[config.mk]
export PLATFORM = asap7
export DESIGN_NAME = lfsr16_gen
export DESIGN_NICKNAME = d
export VERILOG_FILES = /design/src/rtl/mm2s_chk_pkg.sv /design/src/rtl/mm2s_data_checker_lfsr16_gen.sv
export SDC_FILE = /design/constraint.sdc
export NUM_CORES = 1
export LEC_CHECK = 0
export BUFFER_PORTS_ARGS = -buffer_cell BUFx2_ASAP7_75t_R
export CAP_MARGIN = 20
export CORE_MARGIN = 2
export CORE_UTILIZATION = 34
export CORNER = BC
export DETAILED_ROUTE_END_ITERATION = 6
export GPL_ROUTABILITY_DRIVEN = 0
export PLACE_DENSITY_LB_ADDON = 0.05
export SETUP_SLACK_MARGIN = 20.0
export SLEW_MARGIN = 30
export SYNTH_ARGS = -nofsm -noshare
export SYNTH_HDL_FRONTEND = slang
export SYNTH_SLANG_ARGS = --single-unit
[constraint.sdc]
# times in ps, capacitances in fF
create_clock -name clk -period 100 [get_ports clk]
set_input_delay 15 -clock clk [delete_from_list [all_inputs] [get_ports clk]]
set_output_delay 15 -clock clk [all_outputs]
set_load 5 [all_outputs]
[src/rtl/mm2s_chk_pkg.sv]
// ---------------------------------------------------------------------------
// mm2s_chk_pkg
// Shared definitions for the MM2S stream data checker:
//   - state_e    : checker state encoding (IDLE / RUN / FIN)
//   - LFSR_SEED  : seed loaded into the back-pressure LFSR on reset or Valid
//   - LFSR_TAPS  : Galois tap mask for a maximal-length 16-bit LFSR
//                  (x^16 + x^14 + x^13 + x^11 + 1, right-shifting form)
//   - ERR_W_DEF  : default error-counter width; the counter saturates at
//                  all ones of whatever ERR_W the top is built with
// ---------------------------------------------------------------------------
package mm2s_chk_pkg;

  typedef enum logic [1:0] {
    IDLE = 2'd0,
    RUN  = 2'd1,
    FIN  = 2'd2
  } state_e;

  localparam logic [15:0] LFSR_SEED = 16'hACE1;
  localparam logic [15:0] LFSR_TAPS = 16'hB400;

  localparam int unsigned ERR_W_DEF = 16;

endpackage : mm2s_chk_pkg

[src/rtl/mm2s_data_checker_lfsr16_gen.sv]
// ---------------------------------------------------------------------------
// lfsr16_gen
// 16-bit maximal-length Galois LFSR that advances every clock. Its low bit is
// used as a pseudo-random ready qualifier to stall the DMA stream about half
// of the time. Only instantiated when MM2S_CHK_BACKPRESSURE_EN is defined.
//
// Ports:
//   clk     in  clock
//   rst     in  synchronous active-high reset (loads the seed)
//   load    in  reload the seed (start of a new frame)
//   out_bit out current LFSR bit 0
// ---------------------------------------------------------------------------
module lfsr16_gen
  import mm2s_chk_pkg::*;
(
  input  logic clk,
  input  logic rst,
  input  logic load,
  output logic out_bit
);

  logic [15:0] lfsr_q, lfsr_d;

  always_comb begin
    lfsr_d = {1'b0, lfsr_q[15:1]};
    if (lfsr_q[0]) begin
      lfsr_d = lfsr_d ^ LFSR_TAPS;
    end
    if (load) begin
      lfsr_d = LFSR_SEED;
    end
  end

  always_ff @(posedge clk) begin
    if (rst) begin
      lfsr_q <= LFSR_SEED;
    end else begin
      lfsr_q <= lfsr_d;
    end
  end

  assign out_bit = lfsr_q[0];

endmodule : lfsr16_gen

==> impl_metrics.csv, run 1 <==
group,metric,value,unit
worst_setup_path,critPathTopFamily,"flip-flops",
power_and_ir_drop,powerDensity,46500,mW/mm^2
power_and_ir_drop,p_leak,5.39,nW
timing,tightest_slew,38.5,ps
timing,rsz0062_at_grt,"yes",
final_layout,largest_reg_flops,16,
timing,whs,4.46,ps
flow_run,maxCapViolCount,0,
power_and_ir_drop,p_sw,0.000101,W
synthesis,synth_nets,42,
power_and_ir_drop,switching_share,0.232,
final_layout,final_util,0.467,
synthesis,synth_seq_area_share,0.614,
floorplan,pin_count,4,
placed_design,dpl.cell_count,73,
final_layout,final-instance-count-excl-fill,80,
power_and_ir_drop,ir_worst_vdd,0.0139,V
worst_setup_path,endpoint_kind,"flip-flop",
timing,fmax,8.61,GHz
synthesis,synth.cell_area,7.60,sq um
placed_design,dp_hpwl,55,um
detailed_routing,vias,286,
detailed_routing,drc,0,
detailed_routing,drt_iter0_drc,6,
timing,final-setup-viol-count,5,
worst_setup_path,max_stage_delay,45,ps
power_and_ir_drop,combPwrFrac,0.093,
worst_setup_path,cp-start-kind,"flip-flop",
global_route,overflow,0,
floorplan,core,20.1,sq um
global_route,grt_max_degree,10,
timing,timing.slew.headroom,0.880,
final_layout,layout_commonest_cell,"DFFHQNx1",
global_route,grt_pass1_vias,322,
synthesis,postSynthAreaPerCell,0.195,sq um
detailed_routing,post_drt_wl_per_cell,0.938,um
detailed_routing,antenna_left,0,
synthesis,ys_ff_latch,16,
timing,finalHoldViolCount,0,
cts,cts_htree_levels,1,
timing,final_max_slew_viol_count,0,
synthesis,synth_cell_types,9,
placed_design,io_buffers,3,
worst_setup_path,cp_data_arrival_time,139,ps
worst_setup_path,worst_path_max_delay_cell,"DFFHQNx2",
final_layout,final_area,9.36,sq um
detailed_routing,first_pass_iters,2,
cts,clk_pin_slew,20,ps
final_layout,syn_to_final_growth,23.2,%
worst_setup_path,crit_type,"flip-flop to flip-flop",
worst_setup_path,crit_chain,"BUFx3, BUFx6f, XNOR2x2, NAND2x1",
floorplan,dieArea,76.1,sq um
synthesis,syn_inst,39,
min_path,worst_hold_path_type,"input port to flip-flop",
detailed_routing,via_per_inst,3.58,
final_layout,fill_cells,97,
detailed_routing,wirelength,75,um
timing,setup_ws,-16.2,ps
cts,cts_tree,"done",
worst_setup_path,cp.required,123,ps
final_layout,diodes,0,
floorplan,fp.dieW,8.73,um
final_layout,reg.largest.list,"lfsr_q: 16 flops",
global_route,grt_pass1_wl,140,um
final_layout,drive_above_1_share,0.521,
power_and_ir_drop,seqPwrFrac,0.586,
synthesis,yosysWarnings,1,
status,violations,"negative setup slack",
worst_setup_path,crit_buf_inv,2,
cts,cts.path.max_buffers,2,
power_and_ir_drop,fin_total_pwr,0.000435,W
worst_setup_path,path_max_fanout,4,
final_layout,final_cell_mix,"DFFHQNx1, NOR2x2, NAND2x1",
final_layout,nets,52,
status,status,"finished, violations left",
global_route,grt.total_usage,0.0156,
cts,cts_made_buffers,3,
cts,cts.sinks,16,
floorplan,start_util,0.379,
placed_design,placed_cell_area,8.50,sq um
timing,fin_crit_sh,1.16,
timing,finClkSkew,1.79,ps
final_layout,top_register,"lfsr_q",
timing,post-route-min-period,116,ps
floorplan,row_count,16,
power_and_ir_drop,clockPowerShare,0.321,
power_and_ir_drop,power.internal,0.000334,W
floorplan,die_h,8.73,um
cts,cts_root_buffer,"BUFx2",
cts,clkLatencyLatePin,32,ps
## layout make-up
| cell class | count | area [sq um] | share of cell area |
|---|---|---|---|
| Clock buffer | 4 | 0.335 | 0.0358 |
| Inverter | 1 | 0.0583 | 0.00623 |
| Multi-Input combinational cell | 21 | 2.68 | 0.287 |
| Sequential cell | 16 | 4.68 | 0.500 |
| Tap cell | 32 | 0.933 | 0.0997 |
| Timing Repair Buffer | 6 | 0.671 | 0.0717 |
## cell families (layout without fill, tap and decap cells)
family,after synthesis,in the layout,share of synthesized area
xor+xnor,3,3,0.0653
simple gates,18,18,0.280
buf+inv,2,11,0.0403
flops,16,16,0.614
## Yosys cell counts
| cell type | number | share of area |
|---|---|---|
| AND2x2 | 1 | 0.012 |
| NAND2x1 | 8 | 0.092 |
| XNOR2x2 | 2 | 0.042 |
| XOR2x1 | 1 | 0.023 |
| OR2x6 | 1 | 0.023 |
| DFFHQNx1 | 16 | 0.61 |
| INVx1 | 1 | 0.0058 |
| NOR2x2 | 8 | 0.15 |
| BUFx12f | 1 | 0.035 |
## final timing paths
| check | cells after the start | end | slack [ps] | startpoint |
|---|---|---|---|---|
| worst max register to register | 4 | lfsr_q[10] | -16 | lfsr_q[0] |
| worst min register to register | 1 | lfsr_q[5] | 29 | lfsr_q[6] |
| worst max-delay path | 4 | lfsr_q[10] | -16 | lfsr_q[0] |
| worst min-delay path | 3 | lfsr_q[15] | 4 | load |
## metal layers
layer / track usage / wire [um] / vias to the layer above
M5: 0.00481 / 0 / 0
M6: 0 / 0 / 0
M1: - / - / 131
M7: 0 / 0 / -
M4: 0.0206 / 9 / 3
M3: 0.0268 / 33 / 6
M2: 0.0258 / 32 / 146
## stage by stage
stage | worst slack (ps) | setup TNS (ps)
after floorplan | 3.47 | 0
final | -16.2 | -60.2
after global routing | -18.9 | -72.4
after detailed placement | 1.60 | 0
after CTS | -17.6 | -51.4
after global placement | 2.33 | 0
## worst reg2reg max path: stages, from the launching register on
cell and delay (ps):
DFFHQNx2 45, BUFx3 15, BUFx6f 13, XNOR2x2 26, NAND2x1 8
## power groups by stage
stage / logic, W / clock network (W) / registers (W)
final: 0.0000404 / 0.000140 / 0.000255
after global routing: 0.0000421 / 0.000149 / 0.000255
after global placement: 0.0000310 / 0 / 0.000265
after floorplan: 0.0000297 / 0 / 0.000265
after detailed placement: 0.0000313 / 0 / 0.000265
after CTS: 0.0000379 / 0.000144 / 0.000255
## repair_timing
action,4_1_cts,5_1_grt
resized for setup,3,5
setup endpoints to repair,4,5
pin swaps,0,0
hold buffers,0,0
setup buffers,3,0
(Power assumes the default switching activity.)
==> run 2: changes to the inputs <==
ABC_AREA = 1   (was default)
==> impl_metrics.csv, run 2 <==
group,metric,value,unit
status,status,"finished, violations left",
status,violations,"negative setup slack",
floorplan,core,19.1,sq um
global_route,grt_pass1_vias,294,
cts,cts_tree,"done",
detailed_routing,antenna_left,0,
floorplan,start_util,0.363,
timing,timing.slew.headroom,0.833,
synthesis,synth_cell_types,7,
detailed_routing,wl_m3,35,um
detailed_routing,post_drt_wl_per_cell,1.01,um
worst_setup_path,r2r_slack,-14,ps
final_layout,top_register,"lfsr_q",
power_and_ir_drop,ir_worst_vdd,0.0169,V
final_layout,largest_reg_flops,16,
synthesis,synth_nets,41,
synthesis,synth_top_cell_by_area,"DFFHQNx1",
floorplan,dieArea,72.5,sq um
final_layout,drive_above_1_share,0.375,
timing,fmax,8.54,GHz
synthesis,synthDominantCellAreaShare,0.672,
cts,cts_htree_levels,1,
synthesis,synthArstFlopShare,0,
detailed_routing,via_per_inst,3.54,
timing,final-setup-viol-count,5,
synthesis,synthMostInstantiatedCell,"DFFHQNx1",
cts,cts_root_buffer,"BUFx2",
synthesis,synth_seq_area_share,0.672,
global_route,overflow,0,
power_and_ir_drop,switching_share,0.230,
placed_design,io_buffers,3,
power_and_ir_drop,fin_total_pwr,0.000431,W
synthesis,synth.cell_area,6.94,sq um
final_layout,diodes,0,
timing,finalHoldViolCount,0,
final_layout,syn_to_final_growth,28.2,%
detailed_routing,first_pass_iters,2,
global_route,grt_max_degree,10,
detailed_routing,wirelength,81,um
worst_setup_path,cp.required,85,ps
detailed_routing,wl_m2,35,um
worst_setup_path,endpoint_kind,"primary output",
power_and_ir_drop,p_leak,4.94,nW
min_path,worst_hold_path_type,"input port to flip-flop",
detailed_routing,vias,283,
floorplan,die_h,8.52,um
global_route,grt.total_usage,0.0170,
synthesis,synth_common_cells,"DFFHQNx1, NAND2x1, NOR2x1",
synthesis,synth_area_leaders,"DFFHQNx1, NAND2x1, NOR2x1, XNOR2x2, NOR2x2",
cts,clk_pin_slew,21,ps
timing,fin_crit_sh,1.17,
timing,whs,8.19,ps
synthesis,postSynthAreaPerCell,0.183,sq um
synthesis,ys_ff_latch,16,
timing,rsz0062_at_grt,"yes",
final_layout,final_cell_mix,"DFFHQNx1, NOR2x1, NAND2x1",
final_layout,nets,52,
placed_design,dp_hpwl,54.8,um
final_layout,final_area,8.89,sq um
worst_setup_path,path_max_fanout,2,
timing,post-route-min-period,117,ps
power_and_ir_drop,seqPwrFrac,0.588,
synthesis,ys.flop_type,"DFFHQNx1",
cts,ctsHoldBuffers,0,
placed_design,placed_cell_area,8.11,sq um
detailed_routing,drt_iter0_drc,5,
cts,cts_made_buffers,3,
worst_setup_path,crit_type,"flip-flop to primary output",
timing,finClkSkew,2.03,ps
final_layout,layout_commonest_cell,"DFFHQNx1",
timing,setup_ws,-17.1,ps
worst_setup_path,cp_data_arrival_time,102,ps
cts,cts.path.max_buffers,2,
detailed_routing,drc,0,
floorplan,row_count,16,
detailed_routing,dr_wl_m4,9,um
synthesis,yosysWarnings,1,
final_layout,reg.largest.list,"lfsr_q: 16 flops",
power_and_ir_drop,power.internal,0.000332,W
timing,final_max_slew_viol_count,0,
power_and_ir_drop,clockPowerShare,0.325,
power_and_ir_drop,p_sw,0.0000989,W
power_and_ir_drop,powerDensity,48400,mW/mm^2
floorplan,pin_count,4,
global_route,grt_pass1_wl,140,um
worst_setup_path,cp-start-kind,"flip-flop",
flow_run,maxCapViolCount,0,
floorplan,fp.dieW,8.52,um
timing,tightest_slew,53.5,ps
power_and_ir_drop,combPwrFrac,0.087,
synthesis,syn_inst,38,
cts,clkLatencyLatePin,32,ps
cts,cts.sinks,16,
-- run 2: layer usage --
metal	vias to the layer above	part of all wire	track usage
M1	131	-	-
M2	143	0.43	0.0322
M3	7	0.43	0.0260
M4	2	0.11	0.0235
M5	0	0	0.00357
M6	0	0	0
M7	-	0	0
-- run 2: area by class of cell --
cell class / count / area [sq um]
clock buffers: 4 / 0.335
fillers: 106 / 10.2
inverters: 2 / 0.190
multi-input cells: 20 / 2.14
flip-flops and latches: 16 / 4.68
well taps: 32 / 0.933
repair buffers: 6 / 0.612
-- run 2: repair_timing --
item / CTS / global route
setup endpoints to repair: 4 / 5
pin swaps: 0 / 1
gates resized for setup: 1 / 4
gates cloned: 0 / 0
setup buffers: 1 / 2
-- run 2: worst paths after layout --
check / start / end / cells after the start
hold reg to reg: lfsr_q[1] / lfsr_q[0] / 1
setup reg to reg: lfsr_q[0] / lfsr_q[10] / 4
hold / removal: load / lfsr_q[15] / 3
setup / recovery: lfsr_q[0] / out_bit / 2
-- run 2: logic make-up (layout without fill, tap and decap cells) --
kind of cell              count (synthesis)  count (layout)  share of synthesized area
xor gates and xnor gates                  3               3                     0.0693
DFF                                      16              16                      0.672
and+or+nand+nor                          17              17                      0.231
buffers and inverters                     2              12                     0.0273
-- run 2: power by group through the flow --
stage | Sequential [W] | Combinational (W) | Clock, W
2_1_floorplan | 0.000263 | 0.0000242 | 0
3_3_place_gp | 0.000263 | 0.0000293 | 0
3_5_place_dp | 0.000263 | 0.0000294 | 0
4_1_cts | 0.000253 | 0.0000324 | 0.000144
5_1_grt | 0.000253 | 0.0000388 | 0.000151
6_report | 0.000253 | 0.0000373 | 0.000140
-- run 2: metrics by stage --
| step | cells | TNS, ps | setup slack, ps | utilization |
|---|---|---|---|---|
| after floorplan | 38 | 0 | 2.85 | - |
| after global placement | 73 | 0 | 2.12 | 0.424 |
| after detailed placement | 73 | 0 | 0.406 | 0.424 |
| after CTS | 78 | -29.9 | -18.0 | 0.447 |
| after global routing | 80 | -72.5 | -21.9 | 0.465 |
| final | 80 | -56.9 | -17.1 | 0.465 |
-- run 2: critical path, stage by stage (launching register included) --
cell and delay (ps):
DFFHQNx2 45, INVx1 8, BUFx3 16
==> run 3: changes to the inputs <==
SKIP_CTS_REPAIR_TIMING = 1   (was default)
==> impl_metrics.csv, run 3 (synthesized netlist as in run 2, its figures left out) <==
group,metric,value,unit
global_route,grt_pass1_vias,292,
timing,finClkSkew,2.01,ps
worst_setup_path,endpoint_kind,"primary output",
detailed_routing,wirelength,80,um
timing,fin_crit_sh,1.25,
worst_setup_path,crit_type,"flip-flop to primary output",
final_layout,syn_to_final_growth,26.9,%
cts,clk_pin_slew,21,ps
placed_design,placed_cell_area,8.11,sq um
floorplan,dieArea,72.5,sq um
worst_setup_path,path_max_fanout,5,
timing,fmax,8.00,GHz
final_layout,drive_above_1_share,0.367,
final_layout,diodes,0,
status,status,"finished, violations left",
cts,cts_made_buffers,3,
global_route,grt.total_usage,0.0167,
timing,whs,7.72,ps
cts,cts_tree,"done",
worst_setup_path,crit_chain,"INVx1, BUFx3",
global_route,grt_pass1_wl,137,um
final_layout,final_area,8.81,sq um
placed_design,io_buffers,3,
final_layout,top_register,"lfsr_q",
worst_setup_path,cp.required,85,ps
detailed_routing,vias,290,
worst_setup_path,crit_buf_inv,2,
detailed_routing,wl_m2,35,um
detailed_routing,drc,0,
power_and_ir_drop,p_leak,4.80,nW
floorplan,core,19.1,sq um
timing,final_max_slew_viol_count,0,
detailed_routing,via_per_inst,3.58,
detailed_routing,drt_iter0_drc,5,
min_path,worst_hold_path_type,"input port to flip-flop",
floorplan,start_util,0.363,
timing,final-setup-viol-count,4,
final_layout,final_cell_mix,"DFFHQNx1, NAND2x1, NOR2x1",
cts,cts_htree_levels,1,
cts,cts.path.max_buffers,2,
timing,tns,-42.9,ps
cts,clkLatencyLatePin,32,ps
timing,finalHoldViolCount,0,
detailed_routing,post_drt_wl_per_cell,0.988,um
detailed_routing,first_pass_iters,2,
worst_setup_path,critPathTopFamily,"flip-flops",
floorplan,die_h,8.52,um
final_layout,fill_cells,104,
timing,setup_ws,-25.0,ps
power_and_ir_drop,powerDensity,48700,mW/mm^2
cts,cts.sinks,16,
floorplan,pin_count,4,
detailed_routing,antenna_left,0,
timing,rsz0062_at_grt,"yes",
global_route,grt_max_degree,10,
final_layout,layout_commonest_cell,"DFFHQNx1",
placed_design,dp_hpwl,54.8,um
worst_setup_path,cp-start-kind,"flip-flop",
detailed_routing,dr_wl_m4,9,um
flow_run,maxCapViolCount,0,
cts,cts_root_buffer,"BUFx2",
detailed_routing,wl_m3,34,um
worst_setup_path,max_stage_delay,51,ps
power_and_ir_drop,ir_worst_vdd,0.0173,V
floorplan,fp.dieW,8.52,um
timing,timing.slew.headroom,0.845,
timing,tightest_slew,49.6,ps
worst_setup_path,cp_data_arrival_time,110,ps
worst_setup_path,worst_path_max_delay_cell,"DFFHQNx2",
status,violations,"negative setup slack",
power_and_ir_drop,fin_total_pwr,0.000429,W
timing,post-route-min-period,125,ps
final_layout,reg.largest.list,"lfsr_q: 16 flops",
global_route,overflow,0,
final_layout,nets,53,
final_layout,largest_reg_flops,16,
floorplan,row_count,16,
==> run 3: cell count changes in the layout (fill, tap and decap cells not counted) <==
cell,change
BUFx3,+3
BUFx6f,-2
NAND2x1,+1
NAND2x2,-1
==> run 3: metrics by stage <==
| stage | cells | setup slack [ps] | utilization |
|---|---|---|---|
| 5_1_grt | 81 | -29.9 | 0.460 |
| 4_1_cts | 77 | -31.1 | 0.441 |
| 3_3_place_gp | 73 | 2.12 | 0.424 |
| 6_report | 81 | -25.0 | 0.460 |
| 3_5_place_dp | 73 | 0.406 | 0.424 |
| 2_1_floorplan | 38 | 2.85 | - |
==> run 3: worst min-delay path: stages <==
cell     delay (ps)
BUFx2            11
NOR2x2           17
NAND2x1           8
==> run 3: path summary, 6_finish.rpt <==
kind	from	to	slack, ps	depth (start not counted)
worst max register to register	lfsr_q[0]	lfsr_q[10]	-7	3
worst min register to register	lfsr_q[1]	lfsr_q[0]	30	1
worst min-delay path	load	lfsr_q[5]	8	3
worst max-delay path	lfsr_q[0]	out_bit	-25	2
==> run 3: layout make-up <==
class	instances	area (sq um)	share of cell area
flip-flops and latches	16	4.68	0.531
multi-input cells	20	2.08	0.237
well taps	32	0.933	0.106
repair buffers	7	0.583	0.0662
clock buffers	4	0.335	0.0381
inverters	2	0.190	0.0215
==> run 3: per-layer routing <==
metal	vias up	GRT usage
M1	133	-
M2	148	0.0317
M3	7	0.0251
M4	2	0.0235
M5	0	0.00357
M6	0	0
M7	-	0
==> run 3: power breakdown <==
group | leakage, nW | switching [W] | internal (W)
clock | 0.217 | 0.0000755 | 0.0000646
combinational | 2.20 | 0.0000176 | 0.0000172
sequential | 2.38 | 0.00000504 | 0.000249
